`config.mk`:
```
export PLATFORM = asap7
export DESIGN_NAME = xnor_compare_arbiter_flat
export DESIGN_NICKNAME = d
export VERILOG_FILES = /design/src/rtl/xnor_compare_arbiter_if.sv /design/src/rtl/xnor_compare_arbiter.sv /design/src/flat_wrapper.sv
export SDC_FILE = /design/constraint.sdc
export NUM_CORES = 1
export LEC_CHECK = 0
export ABC_AREA = 1
export BUFFER_PORTS_ARGS = -buffer_cell BUFx2_ASAP7_75t_R
export CAP_MARGIN = 20
export CORE_MARGIN = 2
export CORE_UTILIZATION = 40
export CORNER = TC
export CTS_BUF_LIST = BUFx8_ASAP7_75t_R
export CTS_CLUSTER_SIZE = 16
export DETAILED_ROUTE_END_ITERATION = 10
export PLACE_DENSITY = 0.64
export SLEW_MARGIN = 20
export SYNTH_ARGS = -nofsm -noshare
export SYNTH_HDL_FRONTEND = slang
export SYNTH_SLANG_ARGS = --single-unit
```
`constraint.sdc`:
```
# times in ps, capacitances in fF
create_clock -name clk -period 595 [get_ports clk]
set_clock_uncertainty 5 [all_clocks]
set_input_delay 119 -clock clk [delete_from_list [all_inputs] [get_ports clk]]
set_output_delay 119 -clock clk [all_outputs]
set_load 1 [all_outputs]
```
`src/rtl/xnor_compare_arbiter_if.sv`:
```
// Request/response bundle for xnor_compare_arbiter.
//   master : operand producer side; drives req*_valid/a/b and observes
//            req*_ready and the rsp_* result pulse.
//   slave  : the compare block; observes requests and drives ready/response.
// WIDTH must match the WIDTH of the attached xnor_compare_arbiter.
interface xnor_compare_arbiter_if #(
  parameter int unsigned WIDTH = 8
);

  logic             req0_valid;
  logic             req0_ready;
  logic [WIDTH-1:0] req0_a;
  logic [WIDTH-1:0] req0_b;

  logic             req1_valid;
  logic             req1_ready;
  logic [WIDTH-1:0] req1_a;
  logic [WIDTH-1:0] req1_b;

  logic             rsp_valid;
  logic             rsp_match;
  logic             rsp_id;

  modport master (
    output req0_valid, req0_a, req0_b,
    output req1_valid, req1_a, req1_b,
    input  req0_ready, req1_ready,
    input  rsp_valid, rsp_match, rsp_id
  );

  modport slave (
    input  req0_valid, req0_a, req0_b,
    input  req1_valid, req1_a, req1_b,
    output req0_ready, req1_ready,
    output rsp_valid, rsp_match, rsp_id
  );

endinterface

```
`src/rtl/xnor_compare_arbiter.sv`:
```
// Two-port round-robin front end sharing one bit-serial XNOR equality stage.
// Each accepted operand pair is shifted LSB-first through a 1-bit XNOR and
// AND-accumulated; the result leaves as a one-cycle pulse tagged with the
// owning requester's ID.
//
// Ports:
//   clk   - rising-edge clock
//   rst   - synchronous, active-high reset
//   bus   - xnor_compare_arbiter_if.slave: req0/req1 valid/ready/a/b,
//           rsp_valid/rsp_match/rsp_id
//   busy  - high whenever the FSM is not in IDLE
//
// Build option:
//   XNOR_CMP_EARLY_EXIT_EN - when defined, the first mismatching bit ends the
//   shift phase immediately (response with rsp_match=0). Interface unchanged.
module xnor_compare_arbiter #(
  parameter int unsigned WIDTH = 8
) (
  input  logic                  clk,
  input  logic                  rst,
  xnor_compare_arbiter_if.slave bus,
  output logic                  busy
);

  localparam int unsigned CNT_W = (WIDTH > 1) ? $clog2(WIDTH) : 1;
  localparam logic [CNT_W-1:0] LAST_BIT = CNT_W'(WIDTH - 1);

  typedef enum logic [1:0] {
    IDLE  = 2'd0,
    SHIFT = 2'd1,
    DONE  = 2'd2
  } state_t;

  state_t           state;
  logic [WIDTH-1:0] sa;
  logic [WIDTH-1:0] sb;
  logic [CNT_W-1:0] bit_cnt;
  logic             acc;
  logic             id;
  logic             last_grant;

  logic             grant0_c;
  logic             grant1_c;
  logic             bit_eq_c;
  logic             last_bit_c;

  // Round-robin grant; only offered in IDLE and never while reset is held.
  // On a tie the requester that did not win last time is chosen.
  always_comb begin
    grant0_c = 1'b0;
    grant1_c = 1'b0;
    if (state == IDLE && !rst) begin
      if (bus.req0_valid && (!bus.req1_valid || last_grant)) begin
        grant0_c = 1'b1;
      end else if (bus.req1_valid) begin
        grant1_c = 1'b1;
      end
    end
  end

  assign bus.req0_ready = grant0_c;
  assign bus.req1_ready = grant1_c;

  // Current bit comparison and end-of-shift decision.
  assign bit_eq_c = ~(sa[0] ^ sb[0]);

`ifdef XNOR_CMP_EARLY_EXIT_EN
  assign last_bit_c = (bit_cnt == LAST_BIT) || !bit_eq_c;
`else
  assign last_bit_c = (bit_cnt == LAST_BIT);
`endif

  // Control FSM with datapath and registered response/busy outputs.
  always_ff @(posedge clk) begin
    if (rst) begin
      state         <= IDLE;
      sa            <= '0;
      sb            <= '0;
      bit_cnt       <= '0;
      acc           <= 1'b0;
      id            <= 1'b0;
      last_grant    <= 1'b1;
      bus.rsp_valid <= 1'b0;
      bus.rsp_match <= 1'b0;
      bus.rsp_id    <= 1'b0;
      busy          <= 1'b0;
    end else begin
      case (state)
        IDLE: begin
          bus.rsp_valid <= 1'b0;
          if (grant0_c || grant1_c) begin
            sa         <= grant1_c ? bus.req1_a : bus.req0_a;
            sb         <= grant1_c ? bus.req1_b : bus.req0_b;
            id         <= grant1_c;
            last_grant <= grant1_c;
            acc        <= 1'b1;
            bit_cnt    <= '0;
            busy       <= 1'b1;
            state      <= SHIFT;
          end
        end

        SHIFT: begin
          acc     <= acc & bit_eq_c;
          sa      <= sa >> 1;
          sb      <= sb >> 1;
          bit_cnt <= bit_cnt + CNT_W'(1);
          if (last_bit_c) begin
            // Response registers load on the way into DONE so they are
            // valid for exactly the DONE cycle.
            bus.rsp_valid <= 1'b1;
            bus.rsp_match <= acc & bit_eq_c;
            bus.rsp_id    <= id;
            state         <= DONE;
          end
        end

        DONE: begin
          bus.rsp_valid <= 1'b0;
          busy          <= 1'b0;
          state         <= IDLE;
        end

        default: begin
          bus.rsp_valid <= 1'b0;
          busy          <= 1'b0;
          state         <= IDLE;
        end
      endcase
    end
  end

endmodule
```
`src/flat_wrapper.sv`:
```
// flat-port wrapper written by rule: the top's interface ports become plain ports
module xnor_compare_arbiter_flat 
#(
  parameter int unsigned WIDTH = 8
)
  (clk, rst, busy, bus_req0_valid, bus_req0_a, bus_req0_b, bus_req1_valid, bus_req1_a, bus_req1_b, bus_req0_ready, bus_req1_ready, bus_rsp_valid, bus_rsp_match, bus_rsp_id);
  xnor_compare_arbiter_if #(.WIDTH(WIDTH)) bus_i ();
  input  logic clk;
  input  logic rst;
  output logic busy;
  input wire logic [$bits(bus_i.req0_valid)-1:0] bus_req0_valid;
  input wire logic [$bits(bus_i.req0_a)-1:0] bus_req0_a;
  input wire logic [$bits(bus_i.req0_b)-1:0] bus_req0_b;
  input wire logic [$bits(bus_i.req1_valid)-1:0] bus_req1_valid;
  input wire logic [$bits(bus_i.req1_a)-1:0] bus_req1_a;
  input wire logic [$bits(bus_i.req1_b)-1:0] bus_req1_b;
  output wire logic [$bits(bus_i.req0_ready)-1:0] bus_req0_ready;
  output wire logic [$bits(bus_i.req1_ready)-1:0] bus_req1_ready;
  output wire logic [$bits(bus_i.rsp_valid)-1:0] bus_rsp_valid;
  output wire logic [$bits(bus_i.rsp_match)-1:0] bus_rsp_match;
  output wire logic [$bits(bus_i.rsp_id)-1:0] bus_rsp_id;
  assign bus_i.req0_valid = bus_req0_valid;
  assign bus_i.req0_a = bus_req0_a;
  assign bus_i.req0_b = bus_req0_b;
  assign bus_i.req1_valid = bus_req1_valid;
  assign bus_i.req1_a = bus_req1_a;
  assign bus_i.req1_b = bus_req1_b;
  assign bus_req0_ready = bus_i.req0_ready;
  assign bus_req1_ready = bus_i.req1_ready;
  assign bus_rsp_valid = bus_i.rsp_valid;
  assign bus_rsp_match = bus_i.rsp_match;
  assign bus_rsp_id = bus_i.rsp_id;
  xnor_compare_arbiter #(.WIDTH(WIDTH)) u_core (.clk(clk), .rst(rst), .bus(bus_i), .busy(busy));
endmodule
```
==> results of run 1 <==
-- per-layer routing --
layer  up-vias  track usage, %  part of all wire, %
M7           -               0                    0
M6           0               0                    0
M5           0            2.13                  9.2
M4          32            1.64                  6.1
M3          77            8.37                   46
M2         968            8.82                   38
M1         810               -                    -
-- Yosys cell counts, drive strengths merged --
cell | instances | area, um2
OR3 | 1 | 0.0875
AOI21 | 40 | 4.67
AND2 | 1 | 0.0875
NAND2 | 25 | 2.25
NOR3 | 14 | 2.25
AO32 | 1 | 0.117
OAI21 | 34 | 3.97
XOR2 | 1 | 0.160
OA21 | 5 | 0.510
AO21 | 1 | 0.0875
BUF | 14 | 1.68
AO221 | 1 | 0.146
INV | 36 | 1.78
DFFHQN | 28 | 8.16
NAND3 | 3 | 0.612
NOR2 | 22 | 1.98
OA211 | 1 | 0.117
-- worst min-delay path, cell delays in order (launching register included) --
cell and delay, ps:
DFFHQNx1 53, OR3x1 19, NAND2x1 8
-- cell type report --
| cell class | instances | area [um2] |
|---|---|---|
| clock inverter | 1 | 0.0729 |
| tap | 60 | 1.75 |
| clock buffer | 3 | 0.525 |
| timing repair buffer | 46 | 3.48 |
| fill | 398 | 35.0 |
| inverter | 36 | 1.78 |
| sequential | 28 | 8.16 |
| multi-input combinational | 150 | 17.0 |
-- power by group --
| group | total [mW] | switching, mW | internal (mW) |
|---|---|---|---|
| Sequential | 0.0726 | 0.00571 | 0.0669 |
| Clock | 0.0357 | 0.0177 | 0.0180 |
| Combinational | 0.0650 | 0.0422 | 0.0228 |
| Total | 0.173 | 0.0656 | 0.108 |
-- final timing paths --
check                                      end             from  cells past startpoint
worst max-delay path            bus_req0_ready              rst                      5
worst min-delay path               u_core.busy      u_core.busy                      2
worst max register to register    u_core.sa[3]  u_core.state[0]                      8
worst min register to register     u_core.busy      u_core.busy                      2
-- registers in the layout, summed over array words and instances (netlist names), 2 cells and up --
name	flops
u_core.sa	8
u_core.state	2
u_core.bit_cnt	3
u_core.sb	8
-- logic make-up (layout without fill, tap and decap cells) --
family,Yosys count,in the layout
compound gates,83,83
xor+xnor,1,1
buf+inv,50,86
flops,28,28
simple gates,66,66
==> summary.md, run 1 <==
| Metric | Value |
|---|---|
| Seq/Total Area, Yosys | 28.5% |
| Wire length on M2 | 200 um |
| Final setup violating endpoints | 0 |
| Worst-path clk slew | 20 ps |
| Most frequent cells in the layout | BUFx2, AOI21x1, OAI21x1, INVx1, DFFHQNx1 |
| Post-layout min period | 417 ps |
| Synthesized area per cell | 0.126 um2 |
| Clk Tree Root Cell | BUFx8 |
| CP peak stage delay | 49 ps |
| Worst Setup End Kind | output pin |
| Global-route wire length before repair | 864 um |
| Net count after synthesis | 264 |
| Outcome | completed |
| Cell mode on critical path | BUFx2 |
| Worst EP required | 471 ps |
| Inst Count DP | 320 |
| Power Total | 0.173 mW |
| Max cap viols | 0 |
| Share of cells above drive strength 1 | 24.2% |
| P_leak | 23.6 nW |
| Slowest stage cell, crit path | INVx3 |
| Reg2reg setup slack | 290 ps |
| Vias per cell | 5.82 |
| CTS Sinks | 28 |
| Max IR drop VDD | 1.59 mV |
| Drt drc | 0 |
| H-tree lvl count | 1 |
| Routed length per instance | 1.61 um |
| Crit path launch type | input port |
| WL final | 521 um |
| Largest family of logic cells by synthesized area | compound AO/OA/AOI/OAI gates |
| Sum of buffers and inverters on the critical path | 3 |
| Cell row count | 30 |
| CP delay by family, top | buffers and inverters |
| F_max | 2400 MHz |
| Post_cts resized | 0 |
| Placement Setup Slack | 181 ps |
| Worst slew margin | 35.6% |
| GPL Wtd Cong | 0.551 |
| First DRT Iteration DRCs | 31 |
| Final Hold Viols | 0 |
| Post-route ant nets | 0 |
| Power per cell area | 5280 mW/mm2 |
| Final #Nets | 301 |
| Crit share post-route | 70.2% |
| Initial Utilization | 42.3% |
| # Post-CTS Setup Buffers | 0 |
| Routed length on M3 | 239 um |
| Critical path, cell by cell | BUFx2 > INVx3 > NAND3x2 > NOR2x1 > BUFx2 |
| Worst Tran Pin Value | 206 ps |
| Synth Register Bits | 28 |
| Worst-Skew Late Latency | 48 ps |
| Fin worst setup slack | 178 ps |
| Xor and xnor area share after synthesis | 0.560% |
| Vias in the first global route | 1883 |
| Post-Layout Cell Count | 324 |
| CP Class | in -> out |
| Post-Syn Area | 28.7 um2 |
| Die height | 12.5 um |
| GRT Total Usage | 4.29% |
| WL M4 | 32 um |
| Core area | 67.8 um2 |
| Cell count after synthesis | 228 |
| Clock Path Buffers | 2 |
| Vias post-DR | 1887 |
| Layout Utilization | 48.4% |
| Post-synthesis compound-gate area fraction | 33.5% |
| Yosys cell types | 26 |
| Area added between synthesis and finish | 14.5% |
| Worst Hold Slack | 60.3 ps |
| Hold buffers post-CTS | 0 |
| Post-DP HPWL | 406 um |
| Layout Cell Area excl Fill | 32.8 um2 |
| Worst-path fanout max | 19 |
| Die area | 155 um2 |
| Crit path DAT | 293 ps |
| RSZ-0062 raised after global routing | no |
| Most common cell after layout, fill and taps aside | BUFx2 |
| Worst Hold Class | reg -> reg |
| Setup TNS | 0 ps |
| Cell Area, Placed | 32.2 um2 |
| Adder-cell share of the synthesized area | 0% |
| Io pins | 42 |
| 1st-pass router iterations | 3 |
| Largest net degree at the start of global routing | 20 |
| Cts bufs inserted | 3 |
| Syn. warnings | 1 |
| Inserted Diodes | 0 |
| Pins Over Slew Limit | 0 |
| CTS tree | built |
| Port buffer count | 41 |
| Post-synthesis simple-gate area fraction | 25.3% |
| Die Width | 12.5 um |
| GRT Residual Overflow | 0 |
No activity file was read; power rests on OpenSTA's default activity.
==> run 2, diff against run 1 <==
PLACE_DENSITY = 0.66   (was 0.64)
clock period = 360 ps   (was 595 ps; I/O delays follow)
==> run 2 against run 1 <==
Effect of this change: design area rose by 0.49%; largest cell class unchanged; non-clock buffer count up 2; critical path type is now reg -> out; wire length grew 2.5%; critical path depth grew 1; sequential cell count stayed put.
==> summary.md, run 2 (synthesized netlist as in run 1, its figures left out) <==
| Metric | Value |
|---|---|
| Outcome | completed |
| Initial Utilization | 42.3% (unchanged) |
| Die height | 12.5 um (unchanged) |
| Post-route ant nets | 0 (unchanged) |
| WHS Endpoint | u_core.busy |
| Worst Tran Pin Value | 154 ps (-51.6 ps) |
| F_max | 2880 MHz |
| Die area | 155 um2 (unchanged) |
| Vias per cell | 5.85 (+0.38%) |
| Crit path DAT | 270 ps (-24 ps) |
| Share of cells above drive strength 1 | 24.5% (+0.29 points) |
| Top flop regs | u_core.sa: 8 flops, u_core.sb: 8 flops, u_core.bit_cnt: 3 flops |
| Post_cts resized | 0 (unchanged) |
| Power per cell area | 8610 mW/mm2 (+63%) |
| Layout Utilization | 48.6% (+0.24 points) |
| Post-DP HPWL | 422 um (+4.0%) |
| CTS tree | built |
| Worst EP required | 283 ps (-188 ps) |
| FF-to-FF End | u_core.sa[5] |
| Max cap viols | 0 (unchanged) |
| WL final | 534 um (+2.5%) |
| Io pins | 42 (unchanged) |
| Largest net degree at the start of global routing | 20 (unchanged) |
| Post-Layout Cell Count | 325 (+0.31%) |
| Clock Path Buffers | 2 (unchanged) |
| Power Total | 0.284 mW (+64%) |
| RR Startpoint | u_core.state[0] |
| H-tree lvl count | 1 (unchanged) |
| First DRT Iteration DRCs | 61 (+97%) |
| Max IR drop VDD | 2.47 mV (+55%) |
| Worst Hold Class | in -> reg |
| Cts bufs inserted | 3 (unchanged) |
| Worst Setup End Kind | output pin |
| Port buffer count | 41 (unchanged) |
| RSZ-0062 raised after global routing | no |
| GRT Total Usage | 4.43% (+0.14 points) |
| Most common cell after layout, fill and taps aside | BUFx2 |
| Inserted Diodes | 0 (unchanged) |
| Post-layout min period | 347 ps |
| Final Hold Viols | 0 (unchanged) |
| P_leak | 23.8 nW (+1.2%) |
| Inst Count DP | 322 (+0.63%) |
| Worst-path fanout max | 19 (unchanged) |
| CP Class | reg -> out |
| 1st-pass router iterations | 3 (unchanged) |
| Clk Tree Root Cell | BUFx8 |
| Reg2Reg Depth | 8 (unchanged) |
| Final setup violating endpoints | 0 (unchanged) |
| Core area | 67.8 um2 (unchanged) |
| Worst-path clk slew | 18 ps (-2 ps) |
| Worst-Skew Late Latency | 46 ps (about the same) |
| Pins Over Slew Limit | 0 (unchanged) |
| GPL Wtd Cong | 0.557 (+1.2%) |
| Worst slew margin | 51.8% (+16 points) |
| # Post-CTS Setup Buffers | 0 (unchanged) |
| Most frequent cells in the layout | BUFx2, AOI21x1, OAI21x1, INVx1, DFFHQNx1 |
| GRT Residual Overflow | 0 (unchanged) |
| CP peak stage delay | 82 ps (+34 ps) |
| Hold path start | bus_req1_valid |
| WHS Path Cells | 3 (+1) |
| Vias post-DR | 1900 (+0.69%) |
| Drt drc | 0 (unchanged) |
| Routed length per instance | 1.64 um (+2.2%) |
| Global-route wire length before repair | 894 um (+3.5%) |
| Placement Setup Slack | 64.2 ps (-117 ps) |
| Crit share post-route | 96.3% |
| Cell row count | 30 (unchanged) |
| Area added between synthesis and finish | 15.1% |
| Vias in the first global route | 1932 (+2.6%) |
| Final #Nets | 303 (+0.66%) |
| Die Width | 12.5 um (unchanged) |
| Slowest stage cell, crit path | DFFHQNx1 |
| CTS Sinks | 28 (unchanged) |
| Setup TNS | 0 ps (unchanged) |
| Crit path launch type | flip-flop |
| Fin worst setup slack | 13.3 ps (-164 ps) |
| Hold buffers post-CTS | 0 (unchanged) |
| Reg2reg setup slack | 71 ps (-219 ps) |
| Critical path, cell by cell | NAND2x2 > NOR2x2 > BUFx3 > NAND2x1 > INVx1 > BUFx2 |
run 2: cell types whose count changed in the layout (fill, tap and decap cells not counted):
cell	change
BUFx6f	+1
INVx3	-1
BUFx3	+1
run 2: critical path, delay by kind of cell, from the launching register on:
kind	cells	cell delay (ps)
flops	1	82
buf+inv	3	73
simple gates	3	65
run 2: cell type report:
class / count / area, um2
fillers: 359 / 34.8
multi-input cells: 150 / 17.0
flip-flops and latches: 28 / 8.16
repair buffers: 48 / 3.72
inverters: 36 / 1.78
well taps: 60 / 1.75
clock buffers: 3 / 0.525
run 2: per-layer routing:
metal,up-vias,routed length [um],global-route usage [%]
M1,813,-,-
M2,990,211,9.46
M3,64,250,8.53
M4,33,33,1.85
M5,0,38,1.81
M6,0,0,0
M7,-,0,0
run 2: metrics by stage:
stage	cell area [um2]	hold WS, ps
2_1_floorplan	28.6	58.4
3_3_place_gp	32.4	62.1
3_5_place_dp	32.4	60.8
4_1_cts	33.0	56.3
5_1_grt	33.0	56.4
6_report	33.0	56.1
run 2: worst max-delay path by stage:
stage               slack (ps)             from              to
floorplan                   98  u_core.state[1]  bus_req1_ready
detailed placement          64   bus_req0_valid    u_core.sb[5]
finish                      13  u_core.state[0]  bus_req1_ready
global route                 5  u_core.state[0]  bus_req1_ready
global placement            65  u_core.state[0]  bus_req1_ready
CTS                         13  u_core.state[0]  bus_req1_ready
run 2: power breakdown:
group | switching (mW) | internal [mW]
clock network | 0.0272 | 0.0287
logic | 0.0699 | 0.0376
registers | 0.00946 | 0.111
total | 0.107 | 0.177
==> run 3, diff against run 2 <==
MAX_ROUTING_LAYER = M5   (was not set)
==> run 3 against run 2 <==
Effect of this change: hold slack about the same; worst setup slack worse by 0.36 ps; fmax down 0.10%; via count down 0.16%; clock power up 5.7%; critical path depth unchanged; combinational power about the same; total power up 1.1%; sequential cell count unchanged; first-iteration DRC count down 51%; global-route usage up 1.4 points.
==> summary.md, run 3 (synthesized netlist as in run 1, its figures left out) <==
| Metric | Value |
|---|---|
| Hold buffers post-CTS | 0 (unchanged) |
| GRT Residual Overflow | 0 (unchanged) |
| Drt drc | 0 (unchanged) |
| Power per cell area | 8680 mW/mm2 (+0.85%) |
| Die area | 155 um2 (unchanged) |
| Area added between synthesis and finish | 15.3% |
| GRT Total Usage | 5.82% (+1.4 points) |
| Die height | 12.5 um (unchanged) |
| Crit path DAT | 270 ps (about the same) |
| Worst EP required | 283 ps (about the same) |
| Wire length on M2 | 206 um (-2.4%) |
| Power Total | 0.287 mW (+1.1%) |
| Vias post-DR | 1897 (-0.16%) |
| 1st-pass router iterations | 3 (unchanged) |
| Io pins | 42 (unchanged) |
| Global-route wire length before repair | 897 um (+0.34%) |
| Post-layout min period | 347 ps (+0.359 ps) |
| Initial Utilization | 42.3% (unchanged) |
| Most frequent cells in the layout | BUFx2, AOI21x1, OAI21x1, INVx1, DFFHQNx1 |
| Hold path start | bus_req1_valid |
| P_leak | 23.9 nW (+0.32%) |
| F_max | 2880 MHz (-0.10%) |
| Share of cells above drive strength 1 | 24.8% (+0.28 points) |
| Outcome | completed |
| Inserted Diodes | 0 (unchanged) |
| Reg area | 8.16 um2 (unchanged) |
| Worst slew margin | 51.3% (-0.50 points) |
| Worst Tran Pin Value | 156 ps (+1.60 ps) |
| Final Hold Viols | 0 (unchanged) |
| Crit path launch type | flip-flop |
| Largest net degree at the start of global routing | 20 (unchanged) |
| H-tree lvl count | 1 (unchanged) |
| CTS tree | built |
| Pins Over Slew Limit | 0 (unchanged) |
| Final setup violating endpoints | 0 (unchanged) |
| Worst setup path start | u_core.state[0] |
| Post-DP HPWL | 418 um (-1.0%) |
| Post_cts resized | 0 (unchanged) |
| RSZ-0062 raised after global routing | no |
| RR Startpoint | u_core.state[0] |
| Vias per cell | 5.82 (-0.46%) |
| Filler cell count | 373 (+3.9%) |
| Routed length per instance | 1.63 um (-0.87%) |
| Routed length on M3 | 247 um (-1.2%) |
| Worst Hold Slack | 56.1 ps (+0.0257 ps) |
| Post-route ant nets | 0 (unchanged) |
| Worst-path clk slew | 19 ps (about the same) |
| First DRT Iteration DRCs | 30 (-51%) |
| Worst Setup End Kind | output pin |
| Final #Nets | 303 (unchanged) |
| Worst-path fanout max | 19 (unchanged) |
| Most common cell after layout, fill and taps aside | BUFx2 |
| # Post-CTS Setup Buffers | 0 (unchanged) |
| Vias in the first global route | 1978 (+2.4%) |
| Port buffer count | 41 (unchanged) |
| Die Width | 12.5 um (unchanged) |
| Crit share post-route | 96.4% (+0.10 points) |
| Core area | 67.8 um2 (unchanged) |
| WL M4 | 35 um (+6.1%) |
| Clk Tree Root Cell | BUFx8 |
| Setup crit end | bus_req1_ready |
| GPL Wtd Cong | 0.588 (+5.4%) |
| WL final | 531 um (-0.56%) |
| Setup TNS | 0 ps (unchanged) |
| Multi-input logic area | 17.0 um2 (unchanged) |
| Reg2Reg Depth | 8 (unchanged) |
| CP Class | reg -> out |
| Cell row count | 30 (unchanged) |
| Worst Hold Class | in -> reg |
| Top flop regs | u_core.sa: 8 flops, u_core.sb: 8 flops, u_core.bit_cnt: 3 flops |
| Reg2reg setup slack | 70 ps (about the same) |
| CTS Sinks | 28 (unchanged) |
| FF-to-FF End | u_core.sa[5] |
| Clock Path Buffers | 2 (unchanged) |
| Max IR drop VDD | 2.06 mV (-17%) |
| Max cap viols | 0 (unchanged) |
| Cts bufs inserted | 3 (unchanged) |
| Worst-Skew Late Latency | 47 ps (about the same) |
[run 3: changes by cell type in the layout (fill, tap and decap cells not counted)]
cell   before  now
INVx3       2    3
[run 3: how the worst min path moves through the flow]
stage / end / cells after the start
floorplan: u_core.busy / 2
global placement: u_core.bus.rsp_id / 2
detailed placement: u_core.busy / 2
CTS: u_core.busy / 3
global route: u_core.busy / 3
finish: u_core.busy / 3
[run 3: where the power goes]
part           leakage (nW)  total (mW)  switching (mW)  internal, mW
combinational          16.8       0.108          0.0699        0.0376
sequential             6.30       0.120         0.00952         0.111
clock                 0.793      0.0590          0.0293        0.0297
[run 3: stage by stage]
stage	area (um2)	setup slack (ps)	std cells	utilization [%]
global placement	32.4	64.4	322	47.8
global route	33.0	2.96	326	48.7
detailed placement	32.4	64.0	322	47.8
finish	33.0	13.0	326	48.7
floorplan	28.6	97.9	228	-
CTS	33.0	10.4	326	48.7
[run 3: critical path, cell delays in order, from the launching register on]
cell and delay [ps]:
DFFHQNx1 83, NAND2x2 29, NOR2x2 15, BUFx3 43, NAND2x1 20, INVx1 10
BUFx2 20
[run 3: routing by layer]
metal / vias up / share of wire (%) / track usage, %
M7: - / 0 / -
M6: 0 / 0 / -
M5: 0 / 7.7 / 2.08
M4: 33 / 6.6 / 1.85
M3: 63 / 47 / 8.63
M2: 987 / 39 / 9.31
M1: 814 / - / -
[run 3: cell type report]
type / count / area share [%]
Tap cell: 60 / 5.30
Multi-Input combinational cell: 150 / 51.5
Clock buffer: 3 / 1.59
Sequential cell: 28 / 24.7
Timing Repair Buffer: 48 / 11.3
Clock inverter: 1 / 0.221
Inverter: 36 / 5.38
